<file path="src/rtl/dla_pkg.sv">
// dla_pkg: shared state, direction and colour definitions
// for the diffusion-limited-aggregation stages.
package dla_pkg;

  localparam int I_IDLE  = 0;
  localparam int I_SEED  = 1;
  localparam int I_SPAWN = 2;
  localparam int I_CHECK = 3;
  localparam int I_WAIT  = 4;
  localparam int I_MOVE  = 5;
  localparam int I_WRITE = 6;
  localparam int I_DONE  = 7;

  typedef enum logic [7:0] {
    ST_IDLE  = 8'b0000_0001,
    ST_SEED  = 8'b0000_0010,
    ST_SPAWN = 8'b0000_0100,
    ST_CHECK = 8'b0000_1000,
    ST_WAIT  = 8'b0001_0000,
    ST_MOVE  = 8'b0010_0000,
    ST_WRITE = 8'b0100_0000,
    ST_DONE  = 8'b1000_0000
  } state_e;

  typedef logic [2:0] dir_t;

  localparam dir_t DIR_N  = 3'd0;
  localparam dir_t DIR_NE = 3'd1;
  localparam dir_t DIR_E  = 3'd2;
  localparam dir_t DIR_SE = 3'd3;
  localparam dir_t DIR_S  = 3'd4;
  localparam dir_t DIR_SW = 3'd5;
  localparam dir_t DIR_W  = 3'd6;
  localparam dir_t DIR_NW = 3'd7;

  localparam logic PIXEL_ON = 1'b1;

  // x^16 + x^14 + x^13 + x^11 + 1, right-shifting Galois form
  localparam logic [15:0] LFSR_TAPS = 16'hB400;

endpackage

</file>
<file path="src/rtl/dla_lfsr.sv">
// dla_lfsr: Galois LFSR with enable and parallel output,
// shared by the DLA stages.
module dla_lfsr
  import dla_pkg::*;
#(
  parameter int           W    = 16,
  parameter logic [W-1:0] SEED = W'(16'hACE1),
  parameter logic [W-1:0] TAPS = W'(LFSR_TAPS)
) (
  input  logic         clk,
  input  logic         rst,
  input  logic         en_i,
  output logic [W-1:0] q_o
);

  logic [W-1:0] q_q;
  logic [W-1:0] q_d;

  always_comb begin
    q_d = q_q;
    if (en_i) begin
      q_d = (q_q >> 1) ^ (q_q[0] ? TAPS : '0);
    end
  end

  always_ff @(posedge clk) begin
    if (rst) begin
      q_q <= SEED;
    end else begin
      q_q <= q_d;
    end
  end

  assign q_o = q_q;

endmodule

</file>
<file path="src/rtl/dla_particle_walk.sv">
// dla_particle_walk: random-walk controller for the DLA demo.
// DLA_WALK_DIAG_EN selects the 8-direction walk (default 4).
module dla_particle_walk
  import dla_pkg::*;
#(
  parameter int          AVN_AW       = 18,
  parameter int          AVN_DW       = 16,
  parameter int          HSIZE        = 640,
  parameter int          VSIZE        = 480,
  parameter int          NUM_PARTICLE = 2000,
  parameter logic [15:0] SEED         = 16'hACE1
) (
  input  logic                     clk,
  input  logic                     rst,
  input  logic                     start,
  output logic                     busy,
  output logic                     done,
  output logic [15:0]              particle_cnt,
  output logic [$clog2(HSIZE)-1:0] check_x,
  output logic [$clog2(VSIZE)-1:0] check_y,
  output logic                     check_start,
  input  logic                     check_done,
  input  logic                     hit_boundary,
  input  logic                     hit_neighbor,
  output logic [AVN_AW-1:0]        vram_avn_address,
  output logic                     vram_avn_write,
  output logic [AVN_DW-1:0]        vram_avn_writedata,
  input  logic                     vram_avn_waitrequest
);

  localparam int XW = $clog2(HSIZE);
  localparam int YW = $clog2(VSIZE);
  localparam logic [XW-1:0] X_MAX = XW'(HSIZE - 2);
  localparam logic [YW-1:0] Y_MAX = YW'(VSIZE - 2);

  state_e          state_q;
  state_e          state_d;
  logic [XW-1:0]   x_q;
  logic [XW-1:0]   x_d;
  logic [YW-1:0]   y_q;
  logic [YW-1:0]   y_d;
  logic [15:0]     cnt_q;
  logic [15:0]     cnt_d;
  logic            seed_q;
  logic            seed_d;
  logic [15:0]     lfsr;
  logic [XW+YW-1:0] rnd;
  logic [XW-1:0]   rx;
  logic [YW-1:0]   ry;
  logic            ok;
  dir_t            dir;

  dla_lfsr #(
    .W    (16),
    .SEED (SEED),
    .TAPS (LFSR_TAPS)
  ) u_lfsr (
    .clk  (clk),
    .rst  (rst),
    .en_i (!state_q[I_IDLE]),
    .q_o  (lfsr)
  );

  // coordinate fields wider than the LFSR wrap around it
  assign rnd = (XW+YW)'({lfsr, lfsr});
  assign rx  = rnd[XW-1:0];
  assign ry  = rnd[XW +: YW];
  assign ok  = (rx != '0) && (rx <= X_MAX)
            && (ry != '0) && (ry <= Y_MAX);

`ifdef DLA_WALK_DIAG_EN
  assign dir = lfsr[2:0];
`else
  assign dir = {lfsr[1:0], 1'b0};
`endif

  always_comb begin
    state_d = state_q;
    x_d     = x_q;
    y_d     = y_q;
    cnt_d   = cnt_q;
    seed_d  = seed_q;
    unique case (1'b1)
      state_q[I_IDLE]: begin
        if (start) begin
          cnt_d   = '0;
          state_d = ST_SEED;
        end
      end
      state_q[I_SEED]: begin
        x_d     = XW'(HSIZE / 2);
        y_d     = YW'(VSIZE / 2);
        seed_d  = 1'b1;
        state_d = ST_WRITE;
      end
      state_q[I_SPAWN]: begin
        if (ok) begin
          x_d     = rx;
          y_d     = ry;
          state_d = ST_CHECK;
        end
      end
      state_q[I_CHECK]: state_d = ST_WAIT;
      state_q[I_WAIT]: begin
        if (check_done) begin
          if (hit_boundary)      state_d = ST_SPAWN;
          else if (hit_neighbor) state_d = ST_WRITE;
          else                   state_d = ST_MOVE;
        end
      end
      state_q[I_MOVE]: begin
        case (dir)
          DIR_NE, DIR_E, DIR_SE: x_d = x_q + 1'b1;
          DIR_NW, DIR_W, DIR_SW: x_d = x_q - 1'b1;
          default: ;
        endcase
        case (dir)
          DIR_SE, DIR_S, DIR_SW: y_d = y_q + 1'b1;
          DIR_NE, DIR_N, DIR_NW: y_d = y_q - 1'b1;
          default: ;
        endcase
        state_d = ST_CHECK;
      end
      state_q[I_WRITE]: begin
        if (!vram_avn_waitrequest) begin
          seed_d  = 1'b0;
          state_d = ST_SPAWN;
          if (!seed_q) begin
            cnt_d = cnt_q + 16'd1;
            if (cnt_d == 16'(NUM_PARTICLE)) state_d = ST_DONE;
          end
        end
      end
      state_q[I_DONE]: state_d = ST_IDLE;
      default:         state_d = ST_IDLE;
    endcase
  end

  always_ff @(posedge clk) begin
    if (rst) begin
      state_q <= ST_IDLE;
      x_q     <= '0;
      y_q     <= '0;
      cnt_q   <= '0;
      seed_q  <= 1'b0;
    end else begin
      state_q <= state_d;
      x_q     <= x_d;
      y_q     <= y_d;
      cnt_q   <= cnt_d;
      seed_q  <= seed_d;
    end
  end

  assign busy         = !(state_q[I_IDLE] || state_q[I_DONE]);
  assign done         = state_q[I_DONE];
  assign check_start  = state_q[I_CHECK];
  assign check_x      = x_q;
  assign check_y      = y_q;
  assign particle_cnt = cnt_q;

  assign vram_avn_write     = state_q[I_WRITE];
  assign vram_avn_address   = AVN_AW'(x_q)
                            + AVN_AW'(y_q) * AVN_AW'(HSIZE);
  assign vram_avn_writedata = {AVN_DW{PIXEL_ON}};

endmodule

</file>
<file path="config.mk">
export PLATFORM = asap7
export DESIGN_NAME = dla_particle_walk
export DESIGN_NICKNAME = d
export VERILOG_FILES = /design/src/rtl/dla_pkg.sv /design/src/rtl/dla_lfsr.sv /design/src/rtl/dla_particle_walk.sv
export SDC_FILE = /design/constraint.sdc
export NUM_CORES = 1
export LEC_CHECK = 0
export BUFFER_PORTS_ARGS = -buffer_cell BUFx2_ASAP7_75t_R
export CORE_MARGIN = 2
export CORE_UTILIZATION = 40
export CORNER = TC
export DETAILED_ROUTE_END_ITERATION = 10
export PLACE_DENSITY = 0.71
export SLEW_MARGIN = 30
export SYNTH_ARGS = -nofsm -noshare
export SYNTH_HDL_FRONTEND = slang
export SYNTH_SLANG_ARGS = --single-unit
</file>
<file path="constraint.sdc">
# times in ps, capacitances in fF
create_clock -name clk -period 580 [get_ports clk]
set_input_delay 0 -clock clk [delete_from_list [all_inputs] [get_ports clk]]
set_output_delay 0 -clock clk [all_outputs]
set_load 0.5 [all_outputs]
</file>
# Word-level counts from Yosys, hierarchy flattened
# Index checks and enable logic that the tools add are counted.
[totals]
regBits = 60
inputBits = 7
out_inout_bits = 73
[op_classes]
n_addsub = 6
multipliers = 1
magnitude_cmp = 2
eq_ne = 11
mux = 22
bitwise = 1
reduce_logical = 16
[ops]
columns = ["operator", "n"]
rows = [
  ["two-way mux 16 bit", 4],
  ["case mux 8 bit (7 select lines)", 1],
  ["two-way mux 8 bit", 6],
  ["case mux 16 bit (2 select lines)", 1],
  ["case mux 10 bit (3 select lines)", 1],
  ["case mux 9 bit (3 select lines)", 1],
  ["case mux 10 bit (2 select lines)", 1],
  ["adder 10 x 18 -> 18 bit", 1],
  ["case mux 9 bit (2 select lines)", 1],
  ["adder 16 x 1 -> 16 bit, second input constant", 1],
  ["== test 16 x 11 -> 1 bit, second input constant", 1],
  ["XOR 15 x 16 -> 16 bit", 1],
  ["two-way mux 7 bit", 2],
  ["multiplier 9 x 3 -> 11 bit, second input constant", 1],
  ["adder 10 x 1 -> 10 bit, second input constant", 1],
  ["<= comparator 10 bit, second input constant", 1],
  ["two-way mux 10 bit", 1],
  ["nonzero test 10 bit", 1],
  ["subtractor 10 x 1 -> 10 bit, second input constant", 1],
  ["adder 9 x 1 -> 9 bit, second input constant", 1],
  ["<= comparator 9 bit, second input constant", 1],
  ["two-way mux 9 bit", 1],
  ["nonzero test 9 bit", 1],
  ["subtractor 9 x 1 -> 9 bit, second input constant", 1],
  ["other kinds (16)", 26],
]

# Logic depth before layout (Yosys ltp)
# Gate-level depths: netlist (run 1).
[logic_depth]
word_depth = 6
ltp_mapped = 12

# Hierarchy
# From an unflattened synthesis (run 1), not the netlist that was laid out.
[hier_totals]
cells_unflattened = 566
area_unflattened_um2 = 67.593
[modules_own_cells]
columns = ["module", "n_inst", "cells_per_inst", "area_per_inst_um2"]
rows = [
  ["dla_particle_walk", 1, 486, 57.183],
  ["dla_lfsr", 1, 80, 10.410],
]

# Worst setup path after synthesis (run 1)
# No wires, ideal clock.
[synth_timing]
path_kind = "register to output"
from = "register y_q[3] (netlist: check_y[3])"
to = "output port vram_avn_address[17]"
arrival_time_ps = 418.4
setup_slack_ps = 161.6
path_stages_with_launch = 12
path_buffers = 1
path_cell_list = "DFFHQNx1 BUFx2 INVx1 FAx1 OR2x2 FAx1 AO32x1 AOI22x1 XNOR2x2 OR4x1 AO21x1 XNOR2x2"
[synth_via]
elab_chain_cells = 2
[synth_lines]
columns = ["item", "line", "text"]
rows = [
  ["from (decl)", "dla_particle_walk.sv:40", "logic [YW-1:0] y_q;"],
  ["from (signal assigned)", "dla_particle_walk.sv:149", "y_q <= y_d;"],
  ["multiplier 9 x 3 -> 11 bit", "dla_particle_walk.sv:164", "+ AVN_AW'(y_q) * AVN_AW'(HSIZE);"],
  ["adder 10 x 18 -> 18 bit", "dla_particle_walk.sv:164", ""],
  ["to (decl)", "dla_particle_walk.sv:25", "output logic [AVN_AW-1:0] vram_avn_address,"],
]
# Every way passes these cells.

# Worst setup path in the final report (run 1)
# Ends and elaborated chain as after synthesis.

==> qor.yml, run 1 <==
ys_seq_area_share_pct: 26.5
setup_tns_ps: 0
grt_pass1_vias: 4686
synth_seq_cells: 60
fp.dieH_um: 16.9
cts_tree: "built"
power.net_switching_uw: 106
hpwl_um: 1080
n_fill_cell: 890
place_ws_ps: 105
arrival_ps: 543
power_density_nw_per_um2: 4760
cap_viol_max_count: 0
synth_area_leaders: "DFFHQNx1 26%, XNOR2x2 9.0%, AO21x1 6.0%"
fin_crit_sh_pct: 93.6
core_area_um2: 162
crit_fanout: 11
p_comb_share_pct: 28.3
switching_share_pct: 30.1
drc: 0
cts.clk_slew.worst_paths_ps: 22
clock_path_buffers: 2
clk_latency_ps: 63
grt_max_degree: 25
ctsResizeCount: 0
hp-class: "input port to flip-flop"
p_clk_share_pct: 30.1
root_buffer: "BUFx4"
fin_crit_ps: 543
ctsHtreeMaxLevel: 3
dpl_cell_area_um2: 70.7
fmax_ghz: 1.84
antenna_cells: 0
synthCells: 558
syn_area_um2: 66.1
fin_hold_ws_ps: 3.72
ios: 80
die_width_um: 16.9
cts_sinks: 60
final_antenna_net_count: 0
startpoint_type: "flip-flop"
stdcell_count: 714
drv_slew: 0
peakVddDrop_v: 0.00108
tightest_slew_ps: 150
ys_warn_count: 1
grt_overflow_total: 0
drt-initial-drc-count: 145
setup_violations: 0
yosysUniqueCellTypes: 35
rows: 47
drive_above_1_share_pct: 36.9
die-area_um2: 284
place.gp.congestion: 0.549
vias: 5099
synth_top_area_share_pct: 26.5
p_leak_nw: 66.5
p_seq_share_pct: 41.6
synth.top_cells.by_count: "68 x INVx1, 60 x DFFHQNx1, 53 x BUFx2"
relSlewSlack_pct: 53.0
rsz0062_at_grt: "false"
port_buffers: 63
fin_area_um2: 74.0
hold_viol: 0
dp_cells: 681
synth_ff_type: "DFFHQNx1"
wl_um: 1450
finClkSkew_ps: 4.66
crit_path_end_kind: "output port"
area_growth_pct: 11.9
outcome: "finished clean"
worstPathRequired_ps: 580
viasPerCell: 7.14
track_usage_pct: 6.11
async_flop_share_pct: 0
critical_path_class: "flip-flop to output port"
initial_core_util_pct: 40.7
synth_most_common_cell: "INVx1"
nNetsFinal: 630
grt_pass1_wl_um: 2310
internal_power_uw: 246
post_drt_wl_per_cell_um: 2.03
syn_area_per_cell_um2: 0.119
setup_ws_ps: 37.0
numCtsBuffers: 9
yosys.area.top_type: "DFFHQNx1"
drtPass1Iterations: 4
==> per-stage QoR <==
step	util, %	total power, mW
2_1_floorplan	-	0.234
3_3_place_gp	43.4	0.248
3_5_place_dp	43.5	0.249
4_1_cts	45.6	0.354
5_1_grt	45.6	0.363
6_report	45.6	0.352
==> path summary, 6_finish.rpt <==
| check | startpoint | to | slack (ps) | cells after the start |
|---|---|---|---|---|
| max | check_y[3] | vram_avn_address[17] | 37 | 11 |
| min | vram_avn_waitrequest | state_q[7] | 4 | 5 |
| max reg2reg | u_lfsr.q_o[0] | check_y[5] | 114 | 10 |
| min reg2reg | check_x[6] | check_x[6] | 70 | 1 |
==> cells in the final DEF (no fill, tap or decap), types with 4 or more instances in the layout <==
cell type | Yosys | layout
OR3x1 | 29 | 29
OR4x1 | 17 | 17
AND2x2 | 20 | 20
AO221x1 | 4 | 4
OAI21x1 | 10 | 10
FAx1 | 7 | 7
OR5x1 | 10 | 10
NOR2x1 | 21 | 21
AOI211x1 | 6 | 6
AOI21x1 | 15 | 15
INVx1 | 68 | 68
OA211x2 | 27 | 27
AO21x1 | 45 | 45
XNOR2x2 | 37 | 37
AND4x1 | 14 | 14
AO22x1 | 6 | 6
BUFx4 | 0 | 9
DFFHQNx1 | 60 | 60
BUFx2 | 53 | 81
AO32x1 | 4 | 4
NAND2x1 | 36 | 36
XOR2x2 | 7 | 7
OR2x2 | 6 | 6
TIEHIx1 | 1 | 16
BUFx3 | 2 | 4
OAI22x1 | 7 | 7
OA21x2 | 23 | 23
AND3x1 | 13 | 13
==> worst max-delay path, cell delays in order, from the launching register on <==
cell	delay (ps)
DFFHQNx1	90
INVx1	49
FAx1	55
OR2x2	37
FAx1	26
AO32x1	41
AOI22x1	23
XNOR2x2	43
OR4x1	43
AO21x1	26
XNOR2x2	29
BUFx2	17
==> registers in the layout, summed over array words and instances (netlist names) <==
name / cells
particle_cnt: 16
u_lfsr.q_o: 16
check_x: 10
check_y: 9
state_q: 8
seed_q: 1
==> repair_timing <==
action / CTS / global route
setup buffers: 0 / 0
hold endpoints to repair: 19 / 0
hold buffers: 18 / 0
==> final cells by class <==
type                            count  area (um^2)  share of cell area [%]
Tie cell                           16        0.700                   0.946
Sequential cell                    60         17.5                    23.6
Multi-Input combinational cell    373         41.5                    56.1
Clock buffer                       13         1.79                    2.42
Tap cell                           94         2.74                    3.71
Inverter                           69         3.03                    4.10
Clock inverter                      2        0.146                   0.197
Timing Repair Buffer               87         6.55                    8.85
==> power by group through the flow <==
stage | clock network [mW] | registers [mW] | logic, mW
5_1_grt | 0.111 | 0.147 | 0.105
4_1_cts | 0.107 | 0.146 | 0.100
2_1_floorplan | 0 | 0.144 | 0.0894
6_report | 0.106 | 0.146 | 0.0997
3_5_place_dp | 0 | 0.151 | 0.0981
3_3_place_gp | 0 | 0.151 | 0.0970
==> cell families (layout without fill, tap and decap cells) <==
group / after synthesis / count (layout) / share of synthesized area, %
compound gates: 153 / 153 / 26.3
xor+xnor: 44 / 44 / 10.7
fa+ha+maj: 8 / 8 / 2.36
buf+inv: 124 / 171 / 10.7
flops: 60 / 60 / 26.5
other cells: 1 / 16 / 0.0661
simple gates: 168 / 168 / 23.5
==> routing by layer <==
| layer | vias to the layer above | wire length [um] | track usage (%) |
|---|---|---|---|
| M7 | - | 0 | 0 |
| M6 | 0 | 0 | 0 |
| M5 | 0 | 41 | 1.57 |
| M4 | 47 | 139 | 2.41 |
| M3 | 290 | 692 | 11.8 |
| M2 | 2766 | 573 | 13.9 |
| M1 | 1996 | - | - |
Power figures use the tool's default switching activity.
==> inputs of run 2 (changes only) <==
Settings changed: CORE_UTILIZATION 40 to 50, PLACE_DENSITY 0.71 to 0.83.
==> qor.yml, run 2 (synthesized netlist as in run 1, its figures left out) <==
outcome: "finished clean"
setup_violations: 0  # unchanged
peakVddDrop_v: 0.00167  # +55%
reg2reg_depth: 10  # unchanged
area_growth_pct: 11.3
hpwl_um: 1060  # -2.4%
p_leak_nw: 66.3  # -0.25%
cts_sinks: 60  # unchanged
grt_max_degree: 25  # unchanged
reg2reg_from: "u_lfsr.q_o[0]"
fmax_ghz: 1.84  # -0.12%
setup_tns_ps: 0  # unchanged
port_buffers: 63  # unchanged
rsz0062_at_grt: "false"
crit_start: "check_y[3]"
root_buffer: "BUFx4"
track_usage_pct: 6.96  # +0.84 points
fp.dieH_um: 15.5  # -8.1%
fin_util_pct: 56.7  # +11 points
initial_core_util_pct: 50.9  # +10 points
grt_overflow_total: 0  # unchanged
final_antenna_net_count: 0  # unchanged
rows: 42  # -11%
hold_viol: 0  # unchanged
drt-initial-drc-count: 189  # +30%
vias: 5216  # +2.3%
place.gp.congestion: 0.561  # +2.3%
cts_hold_buf: 17  # -1
timing.rr.end: "check_y[5]"
crit_end: "vram_avn_address[17]"
cts.clk_slew.worst_paths_ps: 23  # about the same
grt_pass1_wl_um: 2270  # -1.7%
die-area_um2: 240  # -15%
drc: 0  # unchanged
final_common_cell: "BUFx2"
cts_setup_buffers: 0  # unchanged
numCtsBuffers: 9  # unchanged
grt_pass1_vias: 4655  # -0.66%
stdcell_count: 703  # -1.5%
drive_above_1_share_pct: 36.8  # -0.10 points
antenna_cells: 0  # unchanged
startpoint_type: "flip-flop"
dp_cells: 670  # -1.6%
mostFrequentLayoutCells: "80 x BUFx2, 68 x INVx1, 60 x DFFHQNx1"
tightest_slew_ps: 153  # +2.16 ps
critical_path_class: "flip-flop to output port"
die_width_um: 15.5  # -8.1%
relSlewSlack_pct: 52.3  # -0.68 points
hp-class: "input port to flip-flop"
viasPerCell: 7.42  # +3.9%
power_density_nw_per_um2: 4810  # +1.1%
hold_start: "hit_boundary"
worstPathRequired_ps: 580  # about the same
fin_crit_sh_pct: 93.7  # +0.12 points
drtPass1Iterations: 4  # unchanged
r2r_slack_ps: 118  # +3 ps
crit_path_end_kind: "output port"
drv_slew: 0  # unchanged
finClkSkew_ps: 4.32  # -0.349 ps
cts_tree: "built"
nNetsFinal: 628  # -0.32%
arrival_ps: 544  # about the same
clock_path_buffers: 2  # unchanged
clk_latency_ps: 63  # about the same
crit_fanout: 11  # unchanged
core_area_um2: 130  # -20%
ios: 80  # unchanged
wl_um: 1400  # -3.2%
ctsHtreeMaxLevel: 3  # unchanged
post_drt_wl_per_cell_um: 1.99  # -1.7%
cap_viol_max_count: 0  # unchanged
ctsResizeCount: 0  # unchanged
fin_crit_ps: 544  # +0.671 ps
## run 2: final cells by class
cell class / instances / area [um^2]
clock inverter: 3 / 0.277
fill: 658 / 56.2
tap: 84 / 2.45
sequential: 60 / 17.5
inverter: 69 / 3.03
tie: 16 / 0.700
multi-input combinational: 373 / 41.5
timing repair buffer: 85 / 6.39
clock buffer: 13 / 1.74
## run 2: per-stage QoR
stage	hold WS, ps	total power, mW	worst slack (ps)	area [um^2]
after global routing	0.495	0.365	15.3	73.6
after CTS	0.382	0.355	34.5	73.6
after global placement	25.2	0.247	116	70.1
final	2.89	0.354	36.4	73.6
after detailed placement	26.8	0.249	105	70.3
after floorplan	3.29	0.234	162	66.8
## run 2: how the worst min path moves through the flow
stage,end,slack (ps),depth (start not counted)
3_3_place_gp,state_q[1],25,2
5_1_grt,state_q[6],0.5,5
6_report,state_q[6],3,5
2_1_floorplan,state_q[1],3,1
3_5_place_dp,state_q[1],27,2
4_1_cts,state_q[6],0.4,5
## run 2: worst max-delay path: stages, from the launching register on
cell,delay [ps]
DFFHQNx1,91
INVx1,48
FAx1,56
OR2x2,37
FAx1,25
AO32x1,41
AOI22x1,24
XNOR2x2,43
OR4x1,43
AO21x1,26
XNOR2x2,29
BUFx2,17
## run 2: routing by layer
| metal | GRT usage (%) | routed length [um] | vias to the layer above | share of wire [%] |
|---|---|---|---|---|
| M2 | 16.1 | 517 | 2774 | 37 |
| M4 | 2.56 | 173 | 52 | 12 |
| M5 | 1.51 | 35 | 0 | 2.5 |
| M3 | 13.5 | 675 | 396 | 48 |
| M1 | - | - | 1994 | - |
| M6 | 0 | 0 | 0 | 0 |
| M7 | 0 | 0 | - | 0 |
## run 2: power breakdown
part           total, mW  leakage, nW  internal (mW)  switching, mW
logic             0.0987         50.4         0.0542         0.0444
registers          0.147         13.3          0.132         0.0153
clock network      0.108         2.63         0.0593         0.0488
==> inputs of run 3 (changes only) <==
Settings changed: ABC_AREA set to 1, GPL_TIMING_DRIVEN set to 0.
==> qor.yml, run 3 <==
outcome: "finished clean"
syn_area_per_cell_um2: 0.116  # -2.5%
drt-initial-drc-count: 115  # -39%
ios: 80  # unchanged
track_usage_pct: 6.82  # -0.14 points
die_width_um: 16.0  # +3.4%
fin_crit_sh_pct: 89.6  # -4.1 points
fp.dieH_um: 16.0  # +3.4%
setup_tns_ps: 0  # unchanged
crit_fanout: 7  # -4
post_drt_wl_per_cell_um: 1.74  # -12%
cts_sinks: 60  # unchanged
dp_cells: 789  # +18%
fin_crit_ps: 520  # -23.9 ps
hpwl_um: 1180  # +12%
cts_hold_buf: 15  # -2
numCtsBuffers: 9  # unchanged
stdcell_count: 819  # +17%
peakVddDrop_v: 0.00158  # -5.4%
drv_slew: 0  # unchanged
place.gp.congestion: 0.557  # -0.82%
synth_seq_cells: 60  # unchanged
drtPass1Iterations: 4  # unchanged
nNetsFinal: 743  # +18%
finClkSkew_ps: 3.87  # -0.443 ps
antenna_cells: 0  # unchanged
initial_core_util_pct: 52.2  # +1.2 points
wl_um: 1430  # +2.1%
cts.clk_slew.worst_paths_ps: 20  # -3 ps
yosysUniqueCellTypes: 35  # unchanged
reg2reg_depth: 11  # +1
rows: 43  # +2.4%
viasPerCell: 6.45  # -13%
min_to: "u_lfsr.q_o[0]"
yosys.area.top_type: "DFFHQNx1"
setup_ws_ps: 60.3  # +23.9 ps
p_leak_nw: 77.2  # +16%
hp-class: "input port to flip-flop"
synth_top_area_share_pct: 24.2  # -2.2 points
ctsHtreeMaxLevel: 3  # unchanged
vias: 5286  # +1.3%
clock_path_buffers: 2  # unchanged
place_ws_ps: 133  # +27.5 ps
tightest_slew_ps: 84.8  # -67.8 ps
grt_pass1_vias: 5024  # +7.9%
synth_area_leaders: "DFFHQNx1 24%, XOR2x2 9.5%, NOR2x1 7.5%"
cap_viol_max_count: 0  # unchanged
core_area_um2: 139  # +6.7%
syn_area_um2: 72.3  # +9.3%
synthCells: 625  # +12%
power_density_nw_per_um2: 4310  # -10%
grt_max_degree: 11  # -56%
n_fill_cell: 712  # +8.2%
hold_start: "rst"
port_buffers: 63  # unchanged
ctsResizeCount: 0  # unchanged
setup_violations: 0  # unchanged
r2r_slack_ps: 194  # +77 ps
crit_path_end_kind: "output port"
fin_area_um2: 82.8  # +12%
die-area_um2: 257  # +6.8%
fmax_ghz: 1.92  # +4.6%
drive_above_1_share_pct: 36.3  # -0.54 points
fin_util_pct: 59.7  # +3.0 points
mostFrequentLayoutCells: "117 x BUFx2, 94 x INVx1, 62 x NOR2x1"
dpl_cell_area_um2: 80.0  # +14%
synth_ff_type: "DFFHQNx1"
rsz0062_at_grt: "false"
whs_path_depth: 4  # -1
drc: 0  # unchanged
worstPathRequired_ps: 580  # about the same
synth.top_cells.by_count: "94 x INVx1, 62 x NOR2x1, 60 x DFFHQNx1"
critical_path_class: "flip-flop to output port"
hold_viol: 0  # unchanged
relSlewSlack_pct: 73.5  # +21 points
ys_seq_area_share_pct: 24.2  # -2.2 points
arrival_ps: 520  # -24 ps
cts_tree: "built"
reg2reg_from: "u_lfsr.q_o[1]"
grt_pass1_wl_um: 2360  # +4.1%
synth_most_common_cell: "INVx1"
grt_overflow_total: 0  # unchanged
clk_latency_ps: 62  # about the same
final_common_cell: "BUFx2"
area_growth_pct: 14.5
startpoint_type: "flip-flop"
ys_warn_count: 1  # unchanged
cts_setup_buffers: 0  # unchanged
root_buffer: "BUFx4"
final_antenna_net_count: 0  # unchanged
async_flop_share_pct: 0  # unchanged
timing.rr.end: "check_y[5]"
==> run 3: cell count changes in the layout (fill, tap and decap cells not counted), moves of 24 or more <==
cell     change
NOR2x1      +41
BUFx2       +37
XOR2x2      +36
OAI21x1     +27
XNOR2x2     -27
INVx1       +26
OA211x2     -24
==> run 3: worst max-delay path, cell delays in order (launching register included) <==
cell and delay (ps):
DFFHQNx1 62, BUFx2 37, NOR2x1 21, FAx1 41, INVx1 26, NAND2x1 28, FAx1 74, NAND3x1 45
NOR2x1 28, OAI21x1 16, NOR2x1 20, OAI21x1 11, XOR2x2 28, BUFx2 18
==> run 3: final cells by class <==
| cell class | count | area (um^2) | area share (%) |
|---|---|---|---|
| Multi-Input combinational cell | 416 | 46.1 | 55.6 |
| Sequential cell | 60 | 17.5 | 21.1 |
| Timing Repair Buffer | 78 | 5.69 | 6.87 |
| Inverter | 99 | 4.43 | 5.35 |
| Buffer | 49 | 4.23 | 5.11 |
| Tap cell | 86 | 2.51 | 3.03 |
| Clock buffer | 15 | 1.66 | 2.01 |
| Tie cell | 16 | 0.700 | 0.846 |
==> run 3: how the worst max path moves through the flow <==
stage	depth (start not counted)	endpoint	startpoint	slack, ps
floorplan	12	vram_avn_address[17]	check_y[0]	185
CTS	13	vram_avn_address[17]	check_y[0]	63
finish	13	vram_avn_address[17]	check_y[0]	60
global placement	13	vram_avn_address[17]	check_y[0]	144
detailed placement	13	vram_avn_address[17]	check_y[0]	133
global route	13	vram_avn_address[17]	check_y[0]	31
==> run 3: logic make-up (layout without fill, tap and decap cells) <==
| group | count (synthesis) | in the layout | synth area share [%] |
|---|---|---|---|
| flip-flops | 60 | 60 | 24.2 |
| XOR/XNOR | 53 | 53 | 11.8 |
| buffers and inverters | 148 | 241 | 12.0 |
| AO/OA/AOI/OAI | 178 | 178 | 26.6 |
| other | 1 | 16 | 0.0605 |
| adder cells (fa/ha/maj) | 7 | 7 | 1.98 |
| AND/OR/NAND/NOR | 178 | 178 | 23.4 |
==> run 3: layer usage <==
| layer | part of all wire, % | vias to the layer above | global-route usage (%) | wire, um |
|---|---|---|---|---|
| M1 | - | 2159 | - | - |
| M6 | 0 | 0 | 0 | 0 |
| M2 | 38 | 2796 | 14.6 | 546 |
| M7 | 0 | - | 0 | 0 |
| M4 | 9.2 | 56 | 2.26 | 132 |
| M5 | 2.8 | 0 | 2.01 | 40 |
| M3 | 50 | 275 | 14.1 | 709 |
==> run 3: power by group <==
part / switching, mW / internal, mW
Combinational: 0.0643 / 0.0602
Sequential: 0.00734 / 0.133
Clock: 0.0428 / 0.0491
==> run 3: per-stage QoR <==
| step | power, mW | hold slack, ps |
|---|---|---|
| final | 0.357 | 1.23 |
| after global routing | 0.369 | 0.0245 |
| after CTS | 0.358 | 0.360 |
| after detailed placement | 0.268 | 25.2 |
| after global placement | 0.266 | 24.5 |
| after floorplan | 0.247 | 3.28 |
